--- src/rtl/i2c_reg_ctrl_pkg.sv ---
// Shared constants for the I2C register-bank controller: FSM encodings and
// default geometry.
package i2c_reg_ctrl_pkg;

  localparam int DEF_NREG = 16;
  localparam int DEF_AW   = 4;

  typedef logic [2:0] state_t;

  localparam state_t ST_IDLE      = 3'd0;
  localparam state_t ST_ADDR_SKIP = 3'd1;
  localparam state_t ST_PTR       = 3'd2;
  localparam state_t ST_DATA      = 3'd3;
  localparam state_t ST_RD_HOLD   = 3'd4;

endpackage

--- src/rtl/i2c_reg_ctrl_if.sv ---
// Byte stream from the I2C slave plus the local host write port.
interface i2c_reg_ctrl_if #(parameter int AW = i2c_reg_ctrl_pkg::DEF_AW);

  logic [7:0]    in_data;
  logic          in_ena;
  logic          in_ready;
  logic          host_we;
  logic [AW-1:0] host_addr;
  logic [7:0]    host_wdata;
  logic          host_ack;

  modport master (
    output in_data, in_ena, in_ready, host_we, host_addr, host_wdata,
    input  host_ack
  );

  modport slave (
    input  in_data, in_ena, in_ready, host_we, host_addr, host_wdata,
    output host_ack
  );

endinterface

--- src/rtl/i2c_edge_sync.sv ---
// Registers the slave idle flag; falling edge marks transfer start, rising
// edge marks stop. Resetting the flop low means a low in_ready is never a start
// until it has been seen high.
module i2c_edge_sync (
  input  logic clk,
  input  logic n_rst,
  input  logic in_ready,
  output logic start,
  output logic stop
);

  logic ready_q;

  always_ff @(posedge clk or negedge n_rst) begin
    if (!n_rst) ready_q <= 1'b0;
    else        ready_q <= in_ready;
  end

  assign start = ready_q & ~in_ready;
  assign stop  = ~ready_q & in_ready;

endmodule

--- src/rtl/i2c_reg_ctrl.sv ---
// Register bank behind an I2C slave: pointer byte then auto-incrementing
// writes, host write port at lower priority, commit pulse at stop.
module i2c_reg_ctrl
  import i2c_reg_ctrl_pkg::*;
#(
  parameter int         NREG    = DEF_NREG,
  parameter int         AW      = DEF_AW,
  parameter logic [7:0] RST_VAL = 8'h00
) (
  input  logic            clk,
  input  logic            n_rst,
  i2c_reg_ctrl_if.slave   bus,
  output logic [NREG*8-1:0] regs_flat,
  output logic            wr_strobe,
  output logic [AW-1:0]   wr_addr,
  output logic [7:0]      rd_data,
  output logic            rw_flag,
  output logic            cfg_update,
  output logic            ptr_err
);

  logic          start;
  logic          stop;
  state_t        state;
  logic [AW-1:0] ptr;
  logic          wrote;
  logic          ptr_oor;
  logic [7:0]    regs [NREG];

  logic i2c_byte;
  logic ptr_ok;
  logic i2c_wr;
  logic host_go;
  logic host_ok;

  i2c_edge_sync u_edge (
    .clk      (clk),
    .n_rst    (n_rst),
    .in_ready (bus.in_ready),
    .start    (start),
    .stop     (stop)
  );

  // ptr_oor covers pointer bytes above the AW-bit range that truncate back in range
  assign ptr_ok   = (int'(ptr) < NREG) && !ptr_oor;
  assign i2c_byte = bus.in_ena && (state == ST_DATA);
  assign i2c_wr   = i2c_byte && ptr_ok;
  assign host_go  = bus.host_we && !i2c_wr;
  assign host_ok  = int'(bus.host_addr) < NREG;

  always_ff @(posedge clk or negedge n_rst) begin
    if (!n_rst) begin
      state        <= ST_IDLE;
      ptr          <= '0;
      wrote        <= 1'b0;
      ptr_oor      <= 1'b0;
      ptr_err      <= 1'b0;
      rw_flag      <= 1'b0;
      cfg_update   <= 1'b0;
      wr_strobe    <= 1'b0;
      wr_addr      <= '0;
      bus.host_ack <= 1'b0;
    end else begin
      wr_strobe    <= i2c_wr || (host_go && host_ok);
      wr_addr      <= i2c_wr ? ptr : bus.host_addr;
      bus.host_ack <= host_go;
      cfg_update   <= stop && (state != ST_IDLE) && (wrote || i2c_wr);

      case (state)
        ST_IDLE: begin
          if (start) begin
            state   <= ST_ADDR_SKIP;
            ptr_err <= 1'b0;
            wrote   <= 1'b0;
            ptr_oor <= 1'b0;
          end
        end
        ST_ADDR_SKIP: begin
          if (bus.in_ena) begin
            rw_flag <= bus.in_data[0];
            state   <= bus.in_data[0] ? ST_RD_HOLD : ST_PTR;
          end
        end
        ST_PTR: begin
          if (bus.in_ena) begin
            ptr     <= bus.in_data[AW-1:0];
            ptr_oor <= int'(bus.in_data) >= NREG;
            state   <= ST_DATA;
          end
        end
        ST_DATA: begin
          if (bus.in_ena) begin
            if (ptr_ok) begin
              wrote <= 1'b1;
              if (int'(ptr) == NREG - 1) ptr <= '0;
              else                       ptr <= ptr + AW'(1);
            end else begin
              ptr_err <= 1'b1;
            end
          end
        end
        ST_RD_HOLD: ;
        default: state <= ST_IDLE;
      endcase

      // A byte arriving with stop has already been handled above
      if (stop && (state != ST_IDLE)) state <= ST_IDLE;
    end
  end

  always_ff @(posedge clk or negedge n_rst) begin
    if (!n_rst) begin
      for (int i = 0; i < NREG; i++) regs[i] <= RST_VAL;
    end else if (i2c_wr) begin
      regs[ptr] <= bus.in_data;
    end else if (host_go && host_ok) begin
      regs[bus.host_addr] <= bus.host_wdata;
    end
  end

  for (genvar g = 0; g < NREG; g++) begin : g_flat
    assign regs_flat[8*g +: 8] = regs[g];
  end

  assign rd_data = (int'(ptr) < NREG) ? regs[ptr] : 8'hFF;

endmodule

--- src/flat_wrapper.sv ---
// flat-port wrapper written by rule: the top's interface ports become plain ports
module i2c_reg_ctrl_flat import i2c_reg_ctrl_pkg::*;
#(
  parameter int         NREG    = DEF_NREG,
  parameter int         AW      = DEF_AW,
  parameter logic [7:0] RST_VAL = 8'h00
)
  (clk, n_rst, regs_flat, wr_strobe, wr_addr, rd_data, rw_flag, cfg_update, ptr_err, bus_in_data, bus_in_ena, bus_in_ready, bus_host_we, bus_host_addr, bus_host_wdata, bus_host_ack);
  i2c_reg_ctrl_if #(.AW(AW)) bus_i ();
  input  logic clk;
  input  logic n_rst;
  output logic [NREG*8-1:0] regs_flat;
  output logic wr_strobe;
  output logic [AW-1:0] wr_addr;
  output logic [7:0] rd_data;
  output logic rw_flag;
  output logic cfg_update;
  output logic ptr_err;
  input wire logic [$bits(bus_i.in_data)-1:0] bus_in_data;
  input wire logic [$bits(bus_i.in_ena)-1:0] bus_in_ena;
  input wire logic [$bits(bus_i.in_ready)-1:0] bus_in_ready;
  input wire logic [$bits(bus_i.host_we)-1:0] bus_host_we;
  input wire logic [$bits(bus_i.host_addr)-1:0] bus_host_addr;
  input wire logic [$bits(bus_i.host_wdata)-1:0] bus_host_wdata;
  output wire logic [$bits(bus_i.host_ack)-1:0] bus_host_ack;
  assign bus_i.in_data = bus_in_data;
  assign bus_i.in_ena = bus_in_ena;
  assign bus_i.in_ready = bus_in_ready;
  assign bus_i.host_we = bus_host_we;
  assign bus_i.host_addr = bus_host_addr;
  assign bus_i.host_wdata = bus_host_wdata;
  assign bus_host_ack = bus_i.host_ack;
  i2c_reg_ctrl #(.NREG(NREG), .AW(AW), .RST_VAL(RST_VAL)) u_core (.clk(clk), .n_rst(n_rst), .bus(bus_i), .regs_flat(regs_flat), .wr_strobe(wr_strobe), .wr_addr(wr_addr), .rd_data(rd_data), .rw_flag(rw_flag), .cfg_update(cfg_update), .ptr_err(ptr_err));
endmodule
--- config.mk ---
export PLATFORM = asap7
export DESIGN_NAME = i2c_reg_ctrl_flat
export DESIGN_NICKNAME = d
export VERILOG_FILES = /design/src/rtl/i2c_reg_ctrl_pkg.sv /design/src/rtl/i2c_reg_ctrl_if.sv /design/src/rtl/i2c_edge_sync.sv /design/src/rtl/i2c_reg_ctrl.sv /design/src/flat_wrapper.sv
export SDC_FILE = /design/constraint.sdc
export NUM_CORES = 1
export LEC_CHECK = 0
export BUFFER_PORTS_ARGS = -buffer_cell BUFx2_ASAP7_75t_R
export CAP_MARGIN = 20
export CELL_PAD_IN_SITES_DETAIL_PLACEMENT = 0
export CELL_PAD_IN_SITES_GLOBAL_PLACEMENT = 1
export CORE_ASPECT_RATIO = 1.4
export CORE_MARGIN = 1.2
export CORE_UTILIZATION = 30
export CORNER = TC
export CTS_CLUSTER_SIZE = 40
export DETAILED_ROUTE_END_ITERATION = 10
export GPL_TIMING_DRIVEN = 0
export PLACE_DENSITY = 0.66
export SYNTH_ARGS = -nofsm -noshare
export SYNTH_HDL_FRONTEND = slang
export SYNTH_SLANG_ARGS = --single-unit
--- constraint.sdc ---
# times in ps, capacitances in fF
create_clock -name clk -period 350 [get_ports clk]
set_input_delay 17.5 -clock clk [delete_from_list [all_inputs] [get_ports clk]]
set_output_delay 17.5 -clock clk [all_outputs]
set_load 0.5 [all_outputs]
==> Implementation_results.wiki, run 1 <==
{| class="wikitable"
! Metric !! Value
|-
| Max FO, Critical Path || 10
|-
| Clock root buffer || BUFx8
|-
| Share of synthesized area occupied by flip-flops and latches || 42.0%
|-
| Worst Tran Pin Value || 116 ps
|-
| Number of buffers inserted during clock tree synthesis || 17
|-
| HPWL after DPL || a little under 4 mm
|-
| Static leakage power || 122 nW
|-
| Number of instances in the synthesized netlist || about 980
|-
| Total power draw || about 2.8 mW
|-
| Kind of critical path || reg -> out
|-
| CTS sink cnt || 147
|-
| Syn Area/Cell || 0.136 um2
|-
| CP Launch Type || flop
|-
| Detailed router's first-iteration violation count || around 500
|-
| Number of antenna cells inserted || 0
|-
| Total overflow reported by the global router || 0
|-
| DRC violation count after routing || 0
|-
| Vert. Die Dim || ~27 um
|-
| Number of standard cells in the final layout excluding fillers || 1555
|-
| Number of hold violations in the final report || 0
|-
| Wire length of the first global-routing pass || between 7 and 8 mm
|-
| Row count || 91
|-
| Nets || 1385
|-
| CP endpoint kind || output port
|-
| Slowest cell on the critical path || DFFASRHQNx1
|-
| Synthesized flop and latch total || 147
|-
| Aggregate global-route resource usage || 11.0%
|-
| Count of synthesis-stage warnings from yosys || 1
|-
| CTS tree || done
|-
| Fillcell total || 2328
|-
| Worst vdd rail ir drop || 0.00547 V
|-
| Synthesized cell area || roughly 130 um2
|-
| Share of post-route cells with drive strength above 1 || ~34%
|-
| Crit share post-route || 109%
|-
| Last weighted congestion value of the routability-driven placer || ~0.58
|-
| Routed vias || 12600
|-
| Count of final setup violators || 8
|-
| Setup slack of the worst register-to-register path || 0.1 ps
|-
| Sum of buffers and inverters on the critical path || 4
|-
| Layout Skew || 13.0 ps
|-
| Maximum count of clock buffers along a single path || 2
|-
| Unrepaired setup endpoints after global routing || yes
|-
| Post-layout minimum cycle time || 383 ps
|-
| Largest net degree at the start of global routing || 52
|-
| Initial cell density of the core || between 30% and 40%
|-
| Most frequent standard cell in the layout excluding fill and tap cells || BUFx2
|-
| Total Wirelength || 5.17 mm
|-
| Fmax || around 2600 MHz
|-
| Tightest slew margin relative to the limit || approximately 64%
|-
| Vias per cell || 8.13
|-
| Dpl cells || 1472
|-
| Least setup slack across all paths after layout || -33.2 ps
|-
| H-tree depth || 4
|-
| Status || finished with violations
|-
| Reg clk slew, reported paths || around 15 ps
|-
| CP most frequent cell || BUFx12f
|-
| Ports || 170
|-
| Series of cell instances along the critical path || BUFx6f -> BUFx12f -> BUFx12f -> NAND2x1 -> OA211x2 -> OR3x1 -> AND3x1 -> AO21x1 -> BUFx3
|-
| Count of TritonRoute iterations in the first routing pass || 4
|-
| Worst EP required || roughly 330 ps
|-
| Top delay family on crit path || buffers and inverters
|-
| Port Buffer Count || 164
|-
| Vias in the first global route || roughly 11000
|-
| Detail Route Antenna Nets || 0
|-
| Area Overhead vs Synth || 29.3%
|-
| Failing checks || setup timing
|-
| Data arrival time of the critical path || between 300 and 400 ps
|-
| Max Cap Violations || 0
|-
| Final Max Tran Viols || 0
|-
| Commonest cells after routing, fill and taps aside || BUFx2, DFFASRHQNx1, TIEHIx1
|-
| Power Density || 16600 nW/um2
|-
| Detailed-route wire length per cell || 3.32 um
|-
| Horiz. Die Dim || 20.2 um
|-
| Worst min-delay path class || in -> reg
|-
| Clock network latency to the later pin of the worst-skew pair || 86 ps
|-
| Number of distinct library cells after synthesis || 34
|-
| Core area || 435 um2
|-
| Total Die Area || 551 um2
|-
| Delay of the slowest cell on the worst path || just under 60 ps
|}
power breakdown:
part	total, mW	internal [mW]	switching [mW]
logic	1.48	0.739	0.742
registers	0.729	0.642	0.0866
clock network	0.640	0.404	0.236
synth_stat cells, drive strengths merged:
master	n	area (um2)
OR2	1	0.0875
AND5	6	0.700
AO221	118	17.2
AO222	12	2.10
NOR2	21	1.84
OAI21	4	0.467
AOI21	1	0.117
AND3	143	12.5
AND2	24	2.16
NAND3	2	0.321
OR3	36	3.15
DFFASRHQN	147	55.7
AO22	2	0.262
OA211	70	8.16
AOI221	1	0.204
AOI211	1	0.175
OAI22	1	0.146
OA21	13	1.33
AO21	48	4.20
BUF	73	5.95
AO33	1	0.146
INV	152	6.72
OR5	1	0.117
TIEHI	1	0.0437
OR4	5	0.510
AOI22	2	0.292
AND4	16	1.63
NAND2	75	6.56
worst reg2reg max path: cells and delay by family, from the launching register on:
kind / cells / stage delay [ps]
compound gates: 2 / 71
buf+inv: 2 / 59
flops: 1 / 77
simple gates: 2 / 116
what timing repair did:
item,in CTS,in global routing
resized for setup,59,25
pin swaps,6,1
hold endpoints to repair,180,2
hold buffers,42,2
setup buffers,2,3
cloned,2,0
endpoints found under the setup margin,94,106
through the flow:
step | worst slack, ps | hold WS [ps] | utilization [%] | cell area [um2] | TNS, ps
after global routing | -41.4 | 3.70 | 39.5 | 172 | -404
after global placement | -10.7 | 30.3 | 36.0 | 156 | -246
final | -33.2 | 4.76 | 39.5 | 172 | -250
after detailed placement | -11.2 | 27.1 | 36.2 | 158 | -272
after floorplan | 34.1 | -3.66 | - | 139 | 0
after CTS | -29.7 | 0.161 | 39.1 | 170 | -332
cells by family after synthesis:
kind of cell / share of synthesized area, %
AND/OR/NAND/NOR: 22.3
AO/OA/AOI/OAI: 26.2
buffers and inverters: 9.54
flip-flops: 42.0
other: 0.0329
layout make-up:
| cell class | count | area [um2] | share of cell area (%) |
|---|---|---|---|
| clock inverter | 8 | 0.948 | 0.552 |
| buffer | 73 | 7.52 | 4.38 |
| tap | 182 | 5.31 | 3.09 |
| tie | 147 | 6.43 | 3.74 |
| inverter | 152 | 6.79 | 3.96 |
| multi-input combinational | 604 | 65.3 | 38.0 |
| timing repair buffer | 218 | 17.2 | 10.0 |
| clock buffer | 24 | 6.55 | 3.81 |
| sequential | 147 | 55.7 | 32.4 |
flip-flops by register name (all words and copies together) (netlist names):
| name | cells |
|---|---|
| u_core.regs_flat | 128 |
| u_core.ptr | 4 |
| u_core.wr_addr | 4 |
| u_core.state | 3 |
| u_core.bus.host_ack | 1 |
| u_core.cfg_update | 1 |
| u_core.ptr_err | 1 |
| u_core.ptr_oor | 1 |
| u_core.rw_flag | 1 |
| u_core.u_edge.ready_q | 1 |
| u_core.wr_strobe | 1 |
| u_core.wrote | 1 |
per-layer routing:
layer	part of all wire, %	wire (um)	vias up	global-route usage, %
M1	-	-	4206	-
M2	35	1810	7155	24.1
M3	50	2570	1115	23.0
M4	11	570	162	3.11
M5	4.1	214	2	3.61
M6	0	0	0	0
M7	0	0	-	0
final timing paths:
kind,end,startpoint,depth (start not counted)
setup / recovery,rd_data[3],u_core.ptr[0],9
hold reg to reg,u_core.wrote,u_core.wrote,1
setup reg to reg,u_core.regs_flat[70],u_core.ptr[3],6
hold / removal,u_core.regs_flat[60],bus_host_wdata[4],4
max in group asynchronous,u_core.regs_flat[13],n_rst,7
min in group asynchronous,u_core.regs_flat[63],n_rst,5
Note: power is estimated with default switching activity, not from simulation.
==> inputs of run 2 (changes only) <==
Settings changed: CORE_UTILIZATION 30 to 37, PLACE_DENSITY 0.66 to 0.76.
==> Implementation_results.wiki, run 2 (synthesis results as in run 1) <==
{| class="wikitable"
! Metric !! Value
|-
| Data arrival time of the critical path || 362 ps (was 366 ps)
|-
| Detailed-route wire length per cell || 3.21 um (was 3.32 um)
|-
| Share of post-route cells with drive strength above 1 || 33.8% (was 34.1%)
|-
| Port Buffer Count || 164 (unchanged)
|-
| Static leakage power || 121 nW (was 122 nW)
|-
| Worst min-delay path class || in -> async (was in -> reg)
|-
| Count of TritonRoute iterations in the first routing pass || 5 (was 4)
|-
| Worst Reg-to-Reg Cells || 7 (was 6)
|-
| Count of final setup violators || 8 (unchanged)
|-
| Commonest cells after routing, fill and taps aside || BUFx2, DFFASRHQNx1, TIEHIx1 (unchanged)
|-
| Row count || 82 (was 91)
|-
| Initial cell density of the core || 37.7% (was 30.5%)
|-
| Worst reg2reg path endpoint || u_core.regs_flat[0] (was u_core.regs_flat[70])
|-
| Post-layout minimum cycle time || 379 ps (was 383 ps)
|-
| Vias per cell || 8.25 (was 8.13)
|-
| Worst vdd rail ir drop || 0.00656 V (was 0.00547 V)
|-
| Max FO, Critical Path || 8 (was 10)
|-
| H-tree depth || 4 (unchanged)
|-
| Total overflow reported by the global router || 0 (unchanged)
|-
| Maximum count of clock buffers along a single path || 2 (unchanged)
|-
| Core area || 353 um2 (was 435 um2)
|-
| HPWL after DPL || 3.65 mm (was 3.89 mm)
|-
| Number of hold violations in the final report || 0 (unchanged)
|-
| Largest register FFs || 128 (unchanged)
|-
| Crit share post-route || 108% (was 109%)
|-
| Power Density || 16800 nW/um2 (was 16600 nW/um2)
|-
| Unrepaired setup endpoints after global routing || yes (unchanged)
|-
| Vias in the first global route || 10800 (was 10700)
|-
| Total power draw || 2.86 mW (was 2.85 mW)
|-
| Area Overhead vs Synth || 28.7% (was 29.3%)
|-
| Number of antenna cells inserted || 0 (unchanged)
|-
| Number of buffers inserted during clock tree synthesis || 17 (unchanged)
|-
| Total Die Area || 457 um2 (was 551 um2)
|-
| Aggregate global-route resource usage || 12.7% (was 11.0%)
|-
| CTS sink cnt || 147 (unchanged)
|-
| Worst EP required || 333 ps (about the same)
|-
| Detail Route Antenna Nets || 0 (unchanged)
|-
| Failing checks || setup timing (unchanged)
|-
| Startpoint of the worst-slack reg-to-reg timing path || u_core.state[1] (was u_core.ptr[3])
|-
| Ports || 170 (unchanged)
|-
| Vert. Die Dim || 24.8 um (was 27.3 um)
|-
| Horiz. Die Dim || 18.4 um (was 20.2 um)
|-
| Fin Setup TNS || -211 ps (was -250 ps)
|-
| Nets || 1392 (was 1385)
|-
| DRC violation count after routing || 0 (unchanged)
|-
| Post-route M2 wirelength || 1.49 mm (was 1.81 mm)
|-
| CP endpoint kind || output port (unchanged)
|-
| Fmax || 2640 MHz (was 2610 MHz)
|-
| Clock root buffer || BUFx8 (unchanged)
|-
| Reg clk slew, reported paths || 14 ps (was 15 ps)
|-
| Tightest slew margin relative to the limit || 37.9% (was 63.9%)
|-
| Status || finished with violations (unchanged)
|-
| CTS tree || done (unchanged)
|-
| Largest net degree at the start of global routing || 56 (was 52)
|-
| Routed vias || 12700 (was 12600)
|-
| Clock network latency to the later pin of the worst-skew pair || 83 ps (was 86 ps)
|-
| Least setup slack across all paths after layout || -29.1 ps (was -33.2 ps)
|-
| Total Wirelength || 4.96 mm (was 5.17 mm)
|-
| Max Cap Violations || 0 (unchanged)
|-
| Final Max Tran Viols || 0 (unchanged)
|-
| CP Launch Type || flop (unchanged)
|-
| Wire length of the first global-routing pass || 6.91 mm (was 7.16 mm)
|-
| M4 wire length || 740 um (was 570 um)
|-
| Setup slack of the worst register-to-register path || 9 ps (was 0.1 ps)
|-
| Kind of critical path || reg -> out (unchanged)
|-
| Layout Skew || 9.83 ps (was 13.0 ps)
|-
| M3 wire len || 2.47 mm (was 2.57 mm)
|-
| Worst Tran Pin Value || 199 ps (was 116 ps)
|-
| Detailed router's first-iteration violation count || 559 (was 505)
|-
| Last weighted congestion value of the routability-driven placer || 0.627 (was 0.583)
|-
| Most frequent standard cell in the layout excluding fill and tap cells || BUFx2 (unchanged)
|}
==> run 2: cell count changes in the layout (fill, tap and decap cells not counted), moves of 3 or more <==
cell     before  now
BUFx2       242  251
AND4x1       15   12
AND2x4        4    1
NAND2x2      11    2
AND2x2       20   23
BUFx3        25   21
NAND2x1      64   73
AND4x2        1    4
==> run 2: worst max-delay path by stage <==
| stage | from | to | depth (start not counted) |
|---|---|---|---|
| after detailed placement | u_core.ptr[2] | u_core.regs_flat[55] | 6 |
| after floorplan | u_core.state[1] | u_core.regs_flat[33] | 7 |
| after CTS | u_core.ptr[0] | rd_data[7] | 9 |
| after global placement | u_core.state[1] | u_core.regs_flat[50] | 6 |
| final | u_core.ptr[0] | rd_data[0] | 9 |
| after global routing | u_core.ptr[0] | rd_data[7] | 9 |
==> run 2: where the power goes <==
group	switching (mW)	leakage, nW	internal (mW)	total [mW]
sequential	0.0854	24.4	0.642	0.728
combinational	0.743	85.9	0.756	1.50
clock	0.227	11.0	0.411	0.638
==> run 2: through the flow <==
stage                     utilization [%]  cells  hold slack (ps)  cell area (um2)  setup WS [ps]
after CTS                            48.2   1539             1.96              170          -22.4
after global routing                 48.5   1544             4.92              171          -36.0
final                                48.5   1544             5.66              171          -29.1
after global placement               44.2   1451             30.3              156          -8.60
after detailed placement             44.5   1453             30.6              157          -10.7
after floorplan                         -   1123            -3.66              139           34.1
==> run 2: repair_timing <==
action,CTS,global route
setup buffers,3,2
hold buffers,48,1
cloned,3,2
hold endpoints to repair,109,1
pin swaps,10,6
gates resized for setup,63,16
setup endpoints to repair,82,49
==> run 2: critical path, cell delays in order (launching register included) <==
cell and delay, ps:
DFFASRHQNx1 58, BUFx6f 24, BUFx12f 22, BUFx12f 21, NAND2x1 9, OA211x2 35
OR3x1 38, AND3x1 21, AO21x1 24, BUFx3 19
==> run 2: final cells by class <==
type                            instances  area (um2)
Clock buffer                           27        6.84
Fill cell                            2014         182
Tap cell                              164        4.78
Tie cell                              147        6.43
Buffer                                 73        7.71
Clock inverter                          5       0.437
Multi-Input combinational cell        604        64.6
Inverter                              152        6.79
Sequential cell                       147        55.7
Timing Repair Buffer                  225        17.6
==> run 2: per-layer routing <==
| metal | GRT usage (%) | share of wire (%) | up-vias |
|---|---|---|---|
| M1 | - | - | 4220 |
| M2 | 26.9 | 30 | 6873 |
| M3 | 26.8 | 50 | 1411 |
| M4 | 3.65 | 15 | 223 |
| M5 | 4.37 | 4.8 | 4 |
| M6 | 0 | 0 | 4 |
| M7 | 0.171 | 0.22 | - |
==> inputs of run 3 (changes only) <==
Settings changed: SYNTH_HIERARCHICAL from default to 1, SYNTH_MINIMUM_KEEP_SIZE from default to 0.
==> Implementation_results.wiki, run 3 <==
{| class="wikitable"
! Metric !! Value
|-
| Nets || 1297 (was 1392)
|-
| Clock root buffer || BUFx8 (unchanged)
|-
| Kind of critical path || reg -> out (unchanged)
|-
| CP Launch Type || flop (unchanged)
|-
| Busiest metal layer after global routing || M3 (was M2)
|-
| Maximum count of clock buffers along a single path || 2 (unchanged)
|-
| Total Die Area || 443 um2 (was 457 um2)
|-
| Total Wirelength || 4.65 mm (was 4.96 mm)
|-
| Detail Route Antenna Nets || 0 (unchanged)
|-
| Static leakage power || 118 nW (was 121 nW)
|-
| Dpl cells || 1378 (was 1453)
|-
| HPWL after DPL || 3.48 mm (was 3.65 mm)
|-
| Library cell occupying the most area in the post-synthesis netlist || DFFASRHQNx1 (unchanged)
|-
| Last weighted congestion value of the routability-driven placer || 0.616 (was 0.627)
|-
| Area Overhead vs Synth || 27.8% (was 28.7%)
|-
| Ports || 170 (unchanged)
|-
| Largest register FFs || 128 (unchanged)
|-
| H-tree depth || 4 (unchanged)
|-
| Number of antenna cells inserted || 0 (unchanged)
|-
| Max Cap Violations || 0 (unchanged)
|-
| Row count || 81 (was 82)
|-
| Count of final setup violators || 8 (unchanged)
|-
| Count of TritonRoute iterations in the first routing pass || 4 (was 5)
|-
| Count of synthesis-stage warnings from yosys || 34 (was 1)
|-
| Fin Setup TNS || -247 ps (was -211 ps)
|-
| Worst Tran Pin Value || 163 ps (was 199 ps)
|-
| Most used DFF post-synth || DFFASRHQNx1 (unchanged)
|-
| Global-route M3 utilization || 27.1% (was 26.8%)
|-
| CTS tree || done (unchanged)
|-
| M4 usage in global routing || 2.94% (was 3.65%)
|-
| M2 Resource Use GR || 26.4% (was 26.9%)
|-
| Slowest cell on the critical path || DFFASRHQNx1 (unchanged)
|-
| Final Max Tran Viols || 0 (unchanged)
|-
| Sum of buffers and inverters on the critical path || 4 (unchanged)
|-
| Area taken by multi-input logic gates || 59.7 um2 (was 64.6 um2)
|-
| Commonest cells after routing, fill and taps aside || BUFx2, INVx1, DFFASRHQNx1, TIEHIx1, AND3x1 (was BUFx2, DFFASRHQNx1, TIEHIx1)
|-
| Worst EP required || 333 ps (about the same)
|-
| Synthesized cell area || 128 um2 (was 133 um2)
|-
| Tightest slew margin relative to the limit || 49.0% (was 37.9%)
|-
| Dominant cell by count in the synthesized netlist || INVx1 (unchanged)
|-
| Non-Filler Cell Area, Final || 164 um2 (was 171 um2)
|-
| Status || finished with violations (unchanged)
|-
| Series of cell instances along the critical path || BUFx6f -> BUFx12f -> BUFx12f -> NAND2x1 -> OA211x2 -> OA21x2 -> AO21x1 -> AO21x1 -> BUFx2 (was BUFx6f -> BUFx12f -> BUFx12f -> NAND2x1 -> OA211x2 -> OR3x1 -> AND3x1 -> AO21x1 -> BUFx3)
|-
| CTS sink cnt || 147 (unchanged)
|-
| Number of hold violations in the final report || 0 (unchanged)
|-
| Reg clk slew, reported paths || 12 ps (was 14 ps)
|-
| Failing checks || setup timing (unchanged)
|-
| Worst vdd rail ir drop || 0.00699 V (was 0.00656 V)
|-
| Fmax || 2600 MHz (was 2640 MHz)
|-
| Clock network latency to the later pin of the worst-skew pair || 82 ps (was 83 ps)
|-
| Share of flip-flops with an asynchronous set or reset after synthesis || 100% (unchanged)
|-
| Vert. Die Dim || 24.4 um (was 24.8 um)
|-
| Detailed router's first-iteration violation count || 490 (was 559)
|-
| Delay of the slowest cell on the worst path || 58 ps (about the same)
|-
| Number of distinct library cells after synthesis || 37 (was 34)
|-
| Fraction of the core area covered by cells at the end of the flow || 47.9% (was 48.5%)
|-
| Top delay family on crit path || compound AO/OA/AOI/OAI gates (was buffers and inverters)
|-
| Crit share post-route || 110% (was 108%)
|-
| Layout Skew || 8.88 ps (was 9.83 ps)
|-
| Number of buffers inserted during clock tree synthesis || 17 (unchanged)
|-
| Fillcell total || 1868 (was 2014)
|-
| Top post-synthesis cells by count || INVx1, DFFASRHQNx1, AND3x1 (unchanged)
|-
| Number of standard cells in the final layout excluding fillers || 1444 (was 1544)
|-
| CP endpoint kind || output port (unchanged)
|-
| Initial cell density of the core || 37.4% (was 37.7%)
|-
| Port Buffer Count || 167 (was 164)
|-
| Synthesized flop and latch total || 147 (unchanged)
|-
| Unrepaired setup endpoints after global routing || yes (unchanged)
|-
| Cell area reported after detailed placement || 152 um2 (was 157 um2)
|-
| Syn Area/Cell || 0.142 um2 (was 0.136 um2)
|-
| Most frequent standard cell in the layout excluding fill and tap cells || BUFx2 (unchanged)
|-
| Storage cell area || 55.7 um2 (unchanged)
|-
| Max FO, Critical Path || 10 (was 8)
|-
| Largest net degree at the start of global routing || 57 (was 56)
|-
| Horiz. Die Dim || 18.1 um (was 18.4 um)
|-
| Wire length of the first global-routing pass || 6.46 mm (was 6.91 mm)
|-
| Aggregate global-route resource usage || 12.3% (was 12.7%)
|-
| Data arrival time of the critical path || 367 ps (was 362 ps)
|-
| Power Density || 18400 nW/um2 (was 16800 nW/um2)
|-
| Vias per cell || 8.15 (was 8.25)
|-
| Share of post-route cells with drive strength above 1 || 41.1% (was 33.8%)
|-
| Total overflow reported by the global router || 0 (unchanged)
|-
| Share of synthesized area occupied by flip-flops and latches || 43.4% (was 42.0%)
|-
| Core area || 342 um2 (was 353 um2)
|-
| DRC violation count after routing || 0 (unchanged)
|-
| Post-layout minimum cycle time || 385 ps (was 379 ps)
|-
| Min Hold Slack || 0.930 ps (was 5.66 ps)
|-
| Least setup slack across all paths after layout || -35.0 ps (was -29.1 ps)
|-
| Worst min-delay path class || in -> reg (was in -> async)
|-
| Largest cells by area after synthesis || DFFASRHQNx1, AO222x2, AO221x1 (was DFFASRHQNx1, AO221x1, AND3x1)
|-
| Vias in the first global route || 10100 (was 10800)
|-
| Detailed-route wire length per cell || 3.22 um (was 3.21 um)
|-
| Routed vias || 11800 (was 12700)
|-
| Top cell type's share of synthesized area || 43.4% (was 42.0%)
|-
| Number of instances in the synthesized netlist || 902 (was 977)
|}
==> run 3: cell count changes in the layout (fill, tap and decap cells not counted), sizes merged, moves of 10 or more <==
cell	before	now
OR3	36	19
AND3	143	86
BUF	325	304
OA21	13	23
AO222	12	76
AO221	118	53
==> run 3: cell families (layout without fill, tap and decap cells) <==
group                    Yosys count  after routing  synth area share (%)
AO/OA/AOI/OAI                    276            276                  28.6
buffers and inverters            229            464                  10.0
other                              2            147                0.0682
adder cells (fa/ha/maj)            1              1                 0.102
flip-flops                       147            147                  43.4
AND/OR/NAND/NOR                  247            247                  17.7
==> run 3: where the power goes <==
part / leakage (nW) / switching, mW / internal (mW)
clock: 10.2 / 0.224 / 0.374
combinational: 83.1 / 0.780 / 0.819
sequential: 24.4 / 0.0995 / 0.713
==> run 3: area by class of cell <==
cell class	instances	share of cell area (%)
Multi-Input combinational cell	524	36.4
Sequential cell	147	34.0
Timing Repair Buffer	206	9.86
Buffer	76	4.70
Inverter	153	4.11
Tie cell	147	3.92
Clock buffer	22	3.73
Tap cell	162	2.88
Clock inverter	7	0.374
==> run 3: metal layers <==
layer	wire (um)	up-vias	part of all wire (%)
M1	-	3922	-
M2	1520	6613	33
M3	2400	1089	52
M4	572	144	12
M5	161	0	3.5
M6	0	0	0
M7	0	-	0
==> run 3: worst reg2reg max path, stage by stage, from the launching register on <==
cell and delay [ps]:
DFFASRHQNx1 55, BUFx3 30, INVx2 21, AND4x2 56, AND3x2 53, OA211x2 37, BUFx2 30, AO221x1 32
==> run 3: stage by stage <==
stage	total power [mW]	setup WS [ps]
after floorplan	1.82	50.8
after global placement	2.29	9.31
after detailed placement	2.29	8.77
after CTS	2.98	-31.0
after global routing	3.09	-39.6
final	3.01	-35.0
==> run 3: path summary, 6_finish.rpt <==
| kind | from | to | slack [ps] | depth (start not counted) |
|---|---|---|---|---|
| worst max-delay path | u_core/ptr[0] | rd_data[5] | -35 | 9 |
| worst min-delay path | bus_in_data[3] | u_core/regs_flat[59] | 0.9 | 3 |
| worst max register to register | u_core/state[1] | u_core/regs_flat[117] | 13 | 7 |
| worst min register to register | u_core/wrote | u_core/wrote | 71 | 2 |
| max in group asynchronous | n_rst | u_core/regs_flat[31] | 261 | 5 |
| min in group asynchronous | n_rst | u_core/regs_flat[19] | 15 | 5 |
==> run 3: repair_timing <==
| action | CTS | global route |
|---|---|---|
| setup buffers | 2 | 1 |
| gates resized for setup | 50 | 7 |
| setup endpoints to repair | 8 | 18 |
| hold buffers | 31 | 0 |
| endpoints found under the hold margin | 111 | 0 |
| cloned | 2 | 1 |
